--- src/rtl/ps2_key_decoder_pkg.sv ---
// Scan-code constants and receiver state encoding shared by the
// PS/2 keyboard receiver and the prefix/held-key decoder.
package ps2_key_decoder_pkg;

    localparam logic [7:0] KEY_W    = 8'h1D;
    localparam logic [7:0] KEY_S    = 8'h1B;
    localparam logic [7:0] KEY_UP   = 8'h75;
    localparam logic [7:0] KEY_DOWN = 8'h72;
    localparam logic [7:0] PFX_EXT  = 8'hE0;
    localparam logic [7:0] PFX_BRK  = 8'hF0;

    localparam logic [1:0] ST_IDLE   = 2'd0;
    localparam logic [1:0] ST_DATA   = 2'd1;
    localparam logic [1:0] ST_PARITY = 2'd2;
    localparam logic [1:0] ST_STOP   = 2'd3;

    typedef struct packed {
        logic       ext;
        logic [7:0] code;
    } key_t;

    function automatic logic key_is(
        input key_t       k,
        input logic       ext,
        input logic [7:0] code
    );
        return (k.ext == ext) && (k.code == code);
    endfunction

endpackage

--- src/rtl/ps2_key_decoder_rx.sv ---
// PS/2 frame receiver: input synchronizers, clock glitch filter,
// start/data/parity/stop FSM and a saturating inactivity timeout.
module ps2_rx #(
    parameter int FILTER_LEN     = 8,
    parameter int TIMEOUT_CYCLES = 50000
) (
    input  logic       clk_0,
    input  logic       rst,
    input  logic       ps2_clk,
    input  logic       ps2_data,
    output logic [7:0] scan_code,
    output logic       scan_valid,
    output logic       frame_error
);
    import ps2_key_decoder_pkg::*;

    localparam int FW = $clog2(FILTER_LEN + 1);
    localparam int TW = $clog2(TIMEOUT_CYCLES + 1);
    localparam logic [FW-1:0] FLAST = FW'(FILTER_LEN - 1);
    localparam logic [TW-1:0] TMAX  = TW'(TIMEOUT_CYCLES);

    logic [1:0]    clk_s;
    logic [1:0]    dat_s;
    logic          filt;
    logic [FW-1:0] fcnt;
    logic          strobe;
    logic [1:0]    state;
    logic [2:0]    bitcnt;
    logic [7:0]    shreg;
    logic          par;
    logic [TW-1:0] tcnt;

    always_ff @(posedge clk_0) begin
        if (!rst) begin
            clk_s  <= 2'b11;
            dat_s  <= 2'b11;
            filt   <= 1'b1;
            fcnt   <= '0;
            strobe <= 1'b0;
        end else begin
            clk_s  <= {clk_s[0], ps2_clk};
            dat_s  <= {dat_s[0], ps2_data};
            strobe <= 1'b0;
            if (clk_s[1] == filt) begin
                fcnt <= '0;
            end else if (fcnt == FLAST) begin
                filt   <= clk_s[1];
                fcnt   <= '0;
                // only a 1->0 transition of the filtered clock strobes
                strobe <= filt;
            end else begin
                fcnt <= fcnt + 1'b1;
            end
        end
    end

    always_ff @(posedge clk_0) begin
        if (!rst) begin
            state       <= ST_IDLE;
            bitcnt      <= 3'd0;
            shreg       <= 8'h00;
            par         <= 1'b0;
            tcnt        <= '0;
            scan_code   <= 8'h00;
            scan_valid  <= 1'b0;
            frame_error <= 1'b0;
        end else begin
            scan_valid  <= 1'b0;
            frame_error <= 1'b0;
            if (strobe) begin
                tcnt <= '0;
            end else if (tcnt != TMAX) begin
                tcnt <= tcnt + 1'b1;
            end
            if (strobe) begin
                unique case (state)
                    ST_IDLE: begin
                        if (!dat_s[1]) begin
                            state  <= ST_DATA;
                            bitcnt <= 3'd0;
                        end else begin
                            frame_error <= 1'b1;
                        end
                    end
                    ST_DATA: begin
                        shreg  <= {dat_s[1], shreg[7:1]};
                        bitcnt <= bitcnt + 3'd1;
                        if (bitcnt == 3'd7) state <= ST_PARITY;
                    end
                    ST_PARITY: begin
                        par   <= dat_s[1];
                        state <= ST_STOP;
                    end
                    ST_STOP: begin
                        if (dat_s[1] && (^shreg ^ par)) begin
                            scan_code  <= shreg;
                            scan_valid <= 1'b1;
                        end else begin
                            frame_error <= 1'b1;
                        end
                        state <= ST_IDLE;
                    end
                endcase
            end else if (state != ST_IDLE && tcnt == TMAX) begin
                state       <= ST_IDLE;
                frame_error <= 1'b1;
            end
        end
    end

endmodule

--- src/rtl/ps2_key_decoder.sv ---
// PS/2 set-2 key decoder: E0/F0 prefix tracking, held levels for both
// paddles and one-cycle menu pulses, fed by the ps2_rx receiver.
module ps2_key_decoder #(
    parameter int FILTER_LEN     = 8,
    parameter int TIMEOUT_CYCLES = 50000
) (
    input  logic       clk_0,
    input  logic       rst,
    input  logic       ps2_clk,
    input  logic       ps2_data,
    output logic       up,
    output logic       down,
    output logic       start_trigger,
    output logic       p1_up,
    output logic       p1_down,
    output logic       p2_up,
    output logic       p2_down,
    output logic [7:0] scan_code,
    output logic       scan_valid,
    output logic       frame_error
);
    import ps2_key_decoder_pkg::*;

    logic ext;
    logic brk;
    key_t key;
    logic is_w;
    logic is_s;
    logic is_u;
    logic is_d;

    ps2_rx #(
        .FILTER_LEN    (FILTER_LEN),
        .TIMEOUT_CYCLES(TIMEOUT_CYCLES)
    ) u_rx (
        .clk_0      (clk_0),
        .rst        (rst),
        .ps2_clk    (ps2_clk),
        .ps2_data   (ps2_data),
        .scan_code  (scan_code),
        .scan_valid (scan_valid),
        .frame_error(frame_error)
    );

    assign key  = {ext, scan_code};
    assign is_w = key_is(key, 1'b0, KEY_W);
    assign is_s = key_is(key, 1'b0, KEY_S);
    assign is_u = key_is(key, 1'b1, KEY_UP);
    assign is_d = key_is(key, 1'b1, KEY_DOWN);

    always_ff @(posedge clk_0) begin
        if (!rst) begin
            ext           <= 1'b0;
            brk           <= 1'b0;
            up            <= 1'b0;
            down          <= 1'b0;
            start_trigger <= 1'b0;
            p1_up         <= 1'b0;
            p1_down       <= 1'b0;
            p2_up         <= 1'b0;
            p2_down       <= 1'b0;
        end else begin
            up            <= 1'b0;
            down          <= 1'b0;
            start_trigger <= 1'b0;
            if (frame_error) begin
                ext <= 1'b0;
                brk <= 1'b0;
            end else if (scan_valid) begin
                if (scan_code == PFX_EXT) begin
                    ext <= 1'b1;
                end else if (scan_code == PFX_BRK) begin
                    brk <= 1'b1;
                end else begin
                    ext <= 1'b0;
                    brk <= 1'b0;
                    if (brk) begin
                        if (is_w) p1_up   <= 1'b0;
                        if (is_s) p1_down <= 1'b0;
                        if (is_u) p2_up   <= 1'b0;
                        if (is_d) p2_down <= 1'b0;
                    end else begin
                        start_trigger <= 1'b1;
                        // edge against the old level so repeats stay silent
                        up   <= (is_w && !p1_up) || (is_u && !p2_up);
                        down <= (is_s && !p1_down) || (is_d && !p2_down);
                        if (is_w) p1_up   <= 1'b1;
                        if (is_s) p1_down <= 1'b1;
                        if (is_u) p2_up   <= 1'b1;
                        if (is_d) p2_down <= 1'b1;
                    end
                end
            end
        end
    end

endmodule

--- config.mk ---
export PLATFORM = ihp-sg13g2
export DESIGN_NAME = ps2_key_decoder
export DESIGN_NICKNAME = d
export VERILOG_FILES = /design/src/rtl/ps2_key_decoder_pkg.sv /design/src/rtl/ps2_key_decoder_rx.sv /design/src/rtl/ps2_key_decoder.sv
export SDC_FILE = /design/constraint.sdc
export NUM_CORES = 1
export LEC_CHECK = 0
export BUFFER_PORTS_ARGS = -buffer_cell sg13g2_buf_2
export CAP_MARGIN = 20
export CORE_MARGIN = 20
export CORE_UTILIZATION = 25
export DETAILED_ROUTE_END_ITERATION = 6
export GPL_ROUTABILITY_DRIVEN = 0
export PLACE_DENSITY_LB_ADDON = 0.15
export SYNTH_ARGS = -nofsm -noshare
export SYNTH_HDL_FRONTEND = slang
export SYNTH_SLANG_ARGS = --single-unit
--- constraint.sdc ---
create_clock -name clk_0 -period 1.9 [get_ports clk_0]
set_input_delay 0 -clock clk_0 [delete_from_list [all_inputs] [get_ports clk_0]]
set_output_delay 0 -clock clk_0 [all_outputs]
set_load 0.05 [all_outputs]
[Word level (Yosys, flattened, before mapping)]
Cells that the tools add are included.
Storage, ports and cells
  register bits: 59
  bits of input ports: 4
Cells by class
  add/subtract/negate cells: 3
  equal/unequal tests: 18
  mux-type cells: 29
  bitwise logic cells: 9
  reductions and logical operators: 40
Operators by type and width (number)
  $mux 1: 21
  $reduce_and 5->1: 4
  $add 16x1->16 const B: 1
  $eq 16x16->1 const B: 1
  $eq 8x5->1 const B: 2
  $eq 8x7->1 const B: 2
  $eq 8x8->1 const B: 2
  $ne 16x16->1 const B: 1
  $reduce_and 3->1: 4
  $logic_and 1x1->1: 10
  $reduce_and 2->1: 5
  $mux 2: 4
  $not 1->1: 8
  $pmux 2 s4: 1
  $reduce_xor 8->1: 1
  $ne 3x3->1 const B: 2
  $pmux 3 s2: 1
  $reduce_bool 2->1: 3
  $reduce_or 3->1: 2
  $reduce_or 6->1: 1
  $reduce_or 5->1: 1
  $add 4x1->4 const B: 1
  $eq 2x2->1 const B: 2
  $eq 4x3->1 const B: 1
  other kinds (12): 18

[Longest topological paths before layout]
Gate-level depths: netlist of run 1.
  depth after elaboration: 6
  gate-level depth with buffers: 7

[Hierarchy]
From an unflattened synthesis of run 1, not the netlist that was laid out.
Second synthesis, totals
  cells, all modules: 292
  area, all modules: 5160.0 um^2
Modules (own cells, without submodules)
  ps2_rx: times used 1, cells an instance 237, area each 4200.2 um^2, sequential area each 2449.4 um^2
  ps2_key_decoder: times used 1, cells an instance 55, area each 959.8 um^2, sequential area each 440.9 um^2

[Worst setup path before layout of run 1]
OpenSTA, ideal clock, no wires.
  kind: reg-to-reg
  from: reg u_rx.scan_code[4]
  to: reg p1_up
  library setup time: 0.117 ns
  arrival: 1.021 ns
  required time: 1.783 ns
  slack: 0.762 ns
  stages on the path, launching flop included: 6
  path buffers: 0
  clock period less this slack: 1.138 ns
  cells stage by stage: dfrbpq_1 -> nand2b_1 -> nor4_1 -> nand3_1 -> mux2_1 -> and2_1
On the way
  cells in the longest elaborated chain, start to end: 3
  elaborated cells between the ends (all ways): 7
RTL lines
  start: declaration: RTL line ps2_key_decoder_rx.sv:11  | output logic [7:0] scan_code,
  start signal: assignment: RTL line ps2_key_decoder_rx.sv:96  | scan_code <= shreg;
  $eq 8x5->1 (tied with other cells): RTL line ps2_key_decoder_pkg.sv:27  | return (k.ext == ext) && (k.code == code);
  $logic_and 1x1->1 or $not 1->1 (tied branches)
  $reduce_and 5->1 (no source line) (*)
  end signal: assignment: RTL line ps2_key_decoder.sv:58  | p1_up <= 1'b0;
  end signal: assignment: RTL line ps2_key_decoder.sv:78  | if (is_w) p1_up <= 1'b0;
  end signal: assignment: RTL line ps2_key_decoder.sv:87  | if (is_w) p1_up <= 1'b1;
  end: declaration: RTL line ps2_key_decoder.sv:14  | output logic p1_up,
Mark *: on every way between the ends. The rest lies on a longest branch, timed or not.
A chain may end at the register's enable or synchronous reset.

[Worst setup path in the final report of run 1]
  from: reg u_rx.shreg[5]
  to: reg u_rx.scan_code[0]
On the way
  cells in the longest elaborated chain, start to end: 4
RTL lines
  start: declaration: RTL line ps2_key_decoder_rx.sv:29  | logic [7:0] shreg;
  start signal: assignment: RTL line ps2_key_decoder_rx.sv:86  | shreg <= {dat_s[1], shreg[7:1]};
  $reduce_xor 8->1: RTL line ps2_key_decoder_rx.sv:95  | if (dat_s[1] && (^shreg ^ par)) begin
  $xor 1x1->1: RTL line ps2_key_decoder_rx.sv:95
  $logic_and 1x1->1: RTL line ps2_key_decoder_rx.sv:95
  $reduce_and 3->1 (no source line)
No other way between the ends.

==> results.toml, run 1 <==
[synth]
yosys-top-cells-area = "dfrbpq_1 54%, mux2_1 5.5%, nor2_1 5.3%"
synth_top_area_share_pct = 54.3
synth_simple_gate_area_share_pct = 25.6
ys_seq_elements = 59
seq_area_frac_synth_pct = 54.3
synth_cell_types = 28
synth_compound_area_share_pct = 4.46
yosysTopAreaCell = "dfrbpq_1"
ys_warn_count = 1
synth_area_mm2 = 0.00532
synthXorXnorAreaFrac_pct = 7.09
synthCells = 304
synthFlopType = "dfrbpq_1"
synth.avg_cell_area_um2 = 17.5
synth_comb_area_leader = "simple AND/OR/NAND/NOR gates"
synth_mux_area_share_pct = 5.46

[critical_path]
reg2reg_from = "u_rx.shreg[5]"
path_class = "register to register"
worst-path-max-fanout = 8
worstSetupEndpointType = "register"
r2r_slack_ns = 0.62
reg2reg_depth = 6
start_kind = "register"
arrival_ns = 1.44
rr_endpoint = "u_rx.scan_code[0]"
startpoint = "u_rx.shreg[5]"
worst_ep_required_time_ns = 2.07

[clock_network]
cts_tree = "done"
cts_setup_buffers = 0
htree_levels = 4
clock_sinks = 59
postCtsHoldBufs = 3
numCtsBuffers = 17
cts-resized-gates = 0
clk_path_buf_depth = 2
clk_pin_slew_worst_paths_ns = 0.03
clk_latency_ns = 0.29
cts_root_buffer = "buf_8"

[drt]
firstDrtPassIters = 4
drt_iter0_drc = 42
vias = 2104
detail-route-antenna-nets = 0
via_per_inst = 5.13
routed_wl_um = 8510
wl_per_cell_um = 20.7
drc = 0

[sta]
fanout_violations = 1
relSlewSlack_pct = 89.5
period_needed_ns = 1.28
fin_crit_sh_pct = 67.1
max_freq_mhz = 784
hold-worst-slack_ns = 0.241
fin_skew_ns = 0.00377
slew_viol_final = 0
tns_ns = 0
rsz0062_at_grt = "false"
final_hold_viol_count = 0
setup_viol = 0
worstMarginPinSlew_ns = 0.263

[min_path]
worstHoldEndpoint = "u_rx.clk_s[0]"
hp-class = "input pin to register"
worstHoldStart = "ps2_clk"
hold_depth = 3

[global_route]
antenna_found_initial = 0
grt_usage_pct = 3.57
grt_first_pass_wirelength_um = 13600
grt_max_degree = 17
grt_pass1_vias = 2293
gr-total-overflow = 0

[finish]
drive_gt1_share_pct = 9.51
finalInstanceArea_mm2 = 0.00675
area_growth_syn_to_layout_pct = 26.8
nets = 411
fill_cells = 1323
diodes = 0
final-instance-count-excl-fill = 410

[run_status]
status = "finished with violations"
violations = "fanout limit"

[floorplan]
ioPinCount = 21
well_tap_count = 0
coreArea_mm2 = 0.0203
start_util_pct = 26.2
num_rows = 37
die_h_um = 186
dieArea_mm2 = 0.0346
die_w_um = 186

[placed_design]
dpl.cell_count = 385
placed_area_mm2 = 0.00592
io_buffers = 20
hpwl_um = 6250

[pwr]
p_leak_nw = 884
ir_worst_vdd_uv = 4700
power_density_mw_per_mm2 = 516
power_mw = 3.48

[run]
drv_cap = 0
registers in the layout, summed over array words and instances (netlist names), 2 cells and up:
name	cells
u_rx.bitcnt	3
u_rx.clk_s	2
u_rx.dat_s	2
u_rx.fcnt	4
u_rx.scan_code	8
u_rx.shreg	8
u_rx.state	2
u_rx.tcnt	16
synth_stat cells, drive strengths merged, types with 9 or more instances:
cell type and count:
a21oi 16, and2 25, buf 11, dfrbpq 59
inv 10, mux2 16, nand2 23, nand2b 14
nand3 21, nand4 9, nor2 39, xnor2 14
xor2 12
metal layers:
layer | track usage (%) | wire length (um)
Metal5 | 0 | 0
Metal4 | 0 | 16
Metal3 | 6.32 | 4010
Metal2 | 8.14 | 4480
logic make-up after synthesis:
logic type      count (synthesis)
simple gates                  156
flops                          59
xor+xnor                       26
compound gates                 25
buf+inv                        21
mux                            16
other cells                     1
cell type report:
class | instances | area, um^2 | area share [%]
clock buffer | 17 | 749 | 11.1
clock inverter | 5 | 27.2 | 0.403
inverter | 10 | 54.4 | 0.806
multi-input combinational | 223 | 2270 | 33.6
sequential | 59 | 2890 | 42.8
tie | 59 | 428 | 6.34
timing repair buffer | 37 | 332 | 4.92
report_power, final:
part           switching, mW  internal (mW)  total [mW]
Sequential           0.00609           1.68        1.69
Combinational         0.0309         0.0151      0.0460
Clock                  0.481           1.26        1.75
Total                  0.518           2.96        3.48
critical path, cell delays in order, from the launching register on:
cell,delay [ns]
dfrbpq_1,0.21
xnor2_1,0.12
xnor2_1,0.12
xnor2_1,0.15
mux2_1,0.14
buf_1,0.21
mux2_1,0.21
how the worst max path moves through the flow:
stage	cells past startpoint	to	slack [ns]
6_report	6	u_rx.scan_code[0]	0.62
5_1_grt	6	u_rx.scan_code[4]	0.54
4_1_cts	6	u_rx.scan_code[6]	0.60
3_5_place_dp	6	u_rx.scan_code[6]	0.62
3_3_place_gp	6	u_rx.scan_code[5]	0.62
2_1_floorplan	5	p1_up	0.76
cells in the final DEF (no fill, tap or decap), types with 4 or more instances in the layout:
cell / n
xnor2_1: 14
buf_16: 16
nor3_1: 4
nand3_1: 21
buf_2: 20
buf_1: 14
and2_1: 25
inv_1: 15
mux2_1: 16
nand2_1: 22
nor2b_1: 7
nor4_1: 6
nand2b_1: 14
dfrbpq_1: 59
o21ai_1: 4
nor2_1: 39
a21oi_1: 16
xor2_1: 12
a22oi_1: 4
tiehi: 59
nand4_1: 9
per-stage QoR:
stage               util (%)  worst slack (ns)
global route            33.2             0.536
CTS                     33.2             0.602
floorplan                  -             0.762
finish                  33.2             0.625
detailed placement      29.1             0.616
global placement        29.1             0.625
(Power assumes the default switching activity.)
==> run 2, diff against run 1 <==
clock period = 1.2 ns   (was 1.9 ns; I/O delays follow)
==> run 2 against run 1 <==
The flow still finishes with violations (fanout limit). Combinational power up 77%. Utilization is 1.1 points higher. Non-clock buffer count is 26 higher. Final cell count is 6.3% higher. Hold slack got worse by 0.0067 ns. Clock skew up 0.0029 ns. Routed wire length up 4.3%. Die area is the same. Count of clock-buffer cells in the layout is the same. Critical path type unchanged.
==> results.toml, run 2 (synthesis gave the netlist of run 1 again) <==
[critical_path]
worst_ep_required_time_ns = 1.37
worstSetupEndpointType = "register"
reg2reg_from = "u_rx.shreg[5]"
startpoint = "u_rx.shreg[5]"
rr_endpoint = "u_rx.scan_code[1]"
path_class = "register to register"
start_kind = "register"
endpoint = "u_rx.scan_code[1]"
r2r_slack_ns = 0.1
arrival_ns = 1.28
reg2reg_depth = 6
worst-path-max-fanout = 8

[sta]
tns_ns = 0
fin_skew_ns = 0.00669
worstMarginPinSlew_ns = 0.231
fin_crit_sh_pct = 91.9
final_hold_viol_count = 0
relSlewSlack_pct = 90.8
setup_viol = 0
max_freq_mhz = 907
fanout_violations = 1
postLayoutSetupSlackWorst_ns = 0.0973
period_needed_ns = 1.10
slew_viol_final = 0

[finish]
area_growth_syn_to_layout_pct = 31.2
diodes = 0
top_regs = "u_rx.tcnt (16), u_rx.scan_code (8), u_rx.shreg (8)"
largest-register = "u_rx.tcnt"
nets = 437
drive_gt1_share_pct = 10.1
finalInstanceArea_mm2 = 0.00698
final-instance-count-excl-fill = 436
final_cell_mix = "59 x dfrbpq_1, 59 x tiehi, 39 x nor2_1"
largest_reg_flops = 16

[global_route]
grt_max_degree = 17
antenna_found_initial = 0
grt_first_pass_wirelength_um = 14300
gr-total-overflow = 0
grt_pass1_vias = 2382
grt_usage_pct = 3.81

[drt]
detail-route-antenna-nets = 0
wl_metal3_um = 4110
drc = 0
routed_wl_um = 8870
vias = 2173
firstDrtPassIters = 4
wl_metal2_um = 4730
wl_per_cell_um = 20.3
via_per_inst = 4.98
drt_iter0_drc = 65
wl_metal4_um = 35

[placed_design]
dpl.cell_count = 407
place_worst_setup_slack_ns = 0.0672
hpwl_um = 6720
io_buffers = 20
placed_area_mm2 = 0.00609

[floorplan]
coreArea_mm2 = 0.0203
dieArea_mm2 = 0.0346
die_h_um = 186
num_rows = 37
ioPinCount = 21
die_w_um = 186
well_tap_count = 0
start_util_pct = 26.2

[pwr]
p_leak_nw = 865
power_density_mw_per_mm2 = 791
ir_worst_vdd_uv = 10700

[min_path]
hp-class = "input pin to register"
hold_depth = 3

[clock_network]
htree_levels = 4
clk_path_buf_depth = 2
cts_tree = "done"
numCtsBuffers = 17
clk_pin_slew_worst_paths_ns = 0.03
clk_latency_ns = 0.29
cts_root_buffer = "buf_8"
clock_sinks = 59

[run_status]
violations = "fanout limit"
status = "finished with violations"

[run]
drv_cap = 0
==> run 2: changes by cell type in the layout (fill, tap and decap cells not counted) <==
cell    delta
nor4_1     -2
buf_8      +1
buf_2      +2
buf_1     +23
nor4_2     +2
==> run 2: worst min-delay path by stage <==
stage,startpoint,to
detailed placement,ps2_clk,u_rx.clk_s[0]
finish,ps2_clk,u_rx.clk_s[0]
global placement,ps2_clk,u_rx.clk_s[0]
floorplan,ps2_clk,u_rx.clk_s[0]
CTS,ps2_clk,u_rx.clk_s[0]
global route,ps2_data,u_rx.dat_s[0]
==> run 2: metal layers <==
metal	up-vias	global-route usage, %	share of wire [%]
Metal1	1271	-	-
Metal2	889	8.72	53
Metal3	13	6.70	46
Metal4	0	0	0.39
Metal5	-	0	0
==> run 2: metrics by stage <==
step | hold WS (ns) | total power [mW] | util, %
after floorplan | 0.0968 | 2.74 | -
after global placement | 0.163 | 2.77 | 29.9
after detailed placement | 0.162 | 2.77 | 29.9
after CTS | 0.220 | 5.58 | 34.0
after global routing | 0.221 | 5.69 | 34.3
final | 0.235 | 5.52 | 34.3
==> run 2: layout make-up <==
type                       count  area (um^2)
fill                        1341        13400
sequential                    59         2890
multi-input combinational    223         2290
clock buffer                  17          749
timing repair buffer          63          541
tie                           59          428
inverter                      10         54.4
clock inverter                 5         27.2
==> run 2: repair_timing <==
item | CTS | global route
endpoints found under the setup margin | 0 | 15
hold buffers | 3 | 0
resized for setup | 0 | 3
endpoints found under the hold margin | 4 | 0
setup buffers | 0 | 4
==> run 2: critical path, stage by stage, from the launching register on <==
cell and delay (ns):
dfrbpq_1 0.19, xnor2_1 0.11, xnor2_1 0.12, xnor2_1 0.13
mux2_1 0.21, buf_8 0.10, mux2_1 0.13
==> run 2: where the power goes <==
group | internal, mW | switching [mW] | total, mW
sequential | 2.66 | 0.00680 | 2.67
clock | 2.00 | 0.763 | 2.77
combinational | 0.0273 | 0.0542 | 0.0815
==> run 3, diff against run 2 <==
CORE_UTILIZATION = 46   (was 25)
CTS_CLUSTER_SIZE = 4   (was default)
==> run 3 against run 2 <==
The run still ends with fanout limit unresolved. Combinational power down 5.2%. Die area decreased by 37%. Sequential power hardly changed. Worst setup slack lost 0.035 ns. Global-route usage up 1.4 points. Utilization rose by 25 points. Final cell count shrank 2.3%. Non-clock buffer count down 10. Largest power group is now registers. Highest routed layer unchanged.
==> results.toml, run 3 (synthesis gave the netlist of run 1 again) <==
[sta]
worstMarginPinSlew_ns = 0.295
tns_ns = 0
setup_viol = 0
final_hold_viol_count = 0
fanout_violations = 1
fin_crit_sh_pct = 94.8
fin_skew_ns = 0.00317
slew_viol_final = 0
rsz0062_at_grt = "false"
period_needed_ns = 1.14
max_freq_mhz = 879
hold-worst-slack_ns = 0.196
relSlewSlack_pct = 88.2

[finish]
post-route-util_pct = 59.7
drive_gt1_share_pct = 10.1
largest_reg_flops = 16
largest-register = "u_rx.tcnt"
final-instance-count-excl-fill = 426
diodes = 0
multi_input_area_mm2 = 0.00227
area_growth_syn_to_layout_pct = 22.6
nets = 427
fill_cells = 576
final_cell_mix = "59 x dfrbpq_1, 59 x tiehi, 39 x nor2_1"
top_regs = "u_rx.tcnt (16), u_rx.scan_code (8), u_rx.shreg (8)"
finalInstanceArea_mm2 = 0.00653
regArea_mm2 = 0.00289

[clock_network]
clock_sinks = 59
clk_path_buf_depth = 2
cts_tree = "done"
clk_latency_ns = 0.33
cts_root_buffer = "buf_4"
htree_levels = 4
clk_pin_slew_worst_paths_ns = 0.03
numCtsBuffers = 17

[drt]
vias = 2231
drt_iter0_drc = 138
firstDrtPassIters = 4
via_per_inst = 5.24
wl_metal2_um = 4220
drc = 0
routed_wl_um = 7840
routed.top_layer = "Metal4"
wl_per_cell_um = 18.4
wl_metal3_um = 3510
wl_metal4_um = 121
detail-route-antenna-nets = 0

[floorplan]
die_h_um = 148
ioPinCount = 21
coreArea_mm2 = 0.0109
die_w_um = 148
num_rows = 27
start_util_pct = 48.7
dieArea_mm2 = 0.0218
well_tap_count = 0

[critical_path]
reg2reg_from = "u_rx.scan_code[1]"
r2r_slack_ns = 0.06
rr_endpoint = "p1_up"
arrival_ns = 1.35
cp_slowest_stage_delay_ns = 0.29
reg2reg_depth = 5
critical_path.cell_chain = "nand2b_1 -> nor4_1 -> nand3_1 -> mux2_1 -> and2_1"
worstSetupEndpointType = "register"
worst_ep_required_time_ns = 1.42
start_kind = "register"
critPathSlowestCell = "nor4_1"
worst-path-max-fanout = 6
path_class = "register to register"

[placed_design]
hpwl_um = 5900
io_buffers = 20
placed_area_mm2 = 0.00601
dpl.cell_count = 396

[global_route]
grt_usage_pct = 5.16
grt_max_degree = 17
grt_pass1_vias = 2265
gr-total-overflow = 0
antenna_found_initial = 0
grt_first_pass_wirelength_um = 12600

[min_path]
worstHoldEndpoint = "u_rx.clk_s[0]"
worstHoldStart = "ps2_clk"
hp-class = "input pin to register"
hold_depth = 3

[pwr]
power_density_mw_per_mm2 = 663
ir_worst_vdd_uv = 7760
p_leak_nw = 304

[run_status]
status = "finished with violations"
violations = "fanout limit"

[run]
drv_cap = 0
run 3: worst max path at each step:
stage                      start           endpoint  slack (ns)  depth (start not counted)
2_1_floorplan  u_rx.scan_code[4]              p1_up        0.06                          5
3_3_place_gp       u_rx.shreg[6]  u_rx.scan_code[3]        0.05                          6
3_5_place_dp       u_rx.shreg[7]  u_rx.scan_code[7]       0.004                          6
4_1_cts            u_rx.shreg[7]  u_rx.scan_code[7]        0.02                          6
5_1_grt             u_rx.tcnt[1]       u_rx.tcnt[7]        0.02                          6
6_report       u_rx.scan_code[1]              p1_up        0.06                          5
run 3: final cells by class:
class                      count  area share, %
timing repair buffer          53           7.14
tie                           59           6.56
inverter                      10          0.834
multi-input combinational    223           34.8
sequential                    59           44.3
clock buffer                  17           6.00
clock inverter                 5          0.417
run 3: timing repair:
item,in CTS,in global routing
resized for setup,0,1
hold endpoints to repair,7,0
cloned,0,0
pin swaps,1,5
hold buffers,3,0
setup buffers,1,4
setup endpoints to repair,1,13
run 3: critical path: cells and delay by family (launching register included):
family	cells	cell delay [ns]
simple gates	4	0.64
flops	1	0.22
mux	1	0.16
run 3: stage by stage:
stage	power (mW)	setup slack, ns
after global routing	4.46	0.0156
final	4.33	0.0627
after floorplan	2.74	0.0623
after detailed placement	2.76	0.00442
after global placement	2.76	0.0547
after CTS	4.36	0.0189
run 3: power by group:
part	total, mW	switching [mW]	internal (mW)
clock	1.58	0.566	1.02
sequential	2.67	0.00690	2.66
combinational	0.0773	0.0519	0.0254
total	4.33	0.625	3.70
run 3: layer usage:
metal	vias up	track usage, %
Metal1	1251	-
Metal2	954	12.8
Metal3	26	8.34
Metal4	0	0.0426
Metal5	-	0
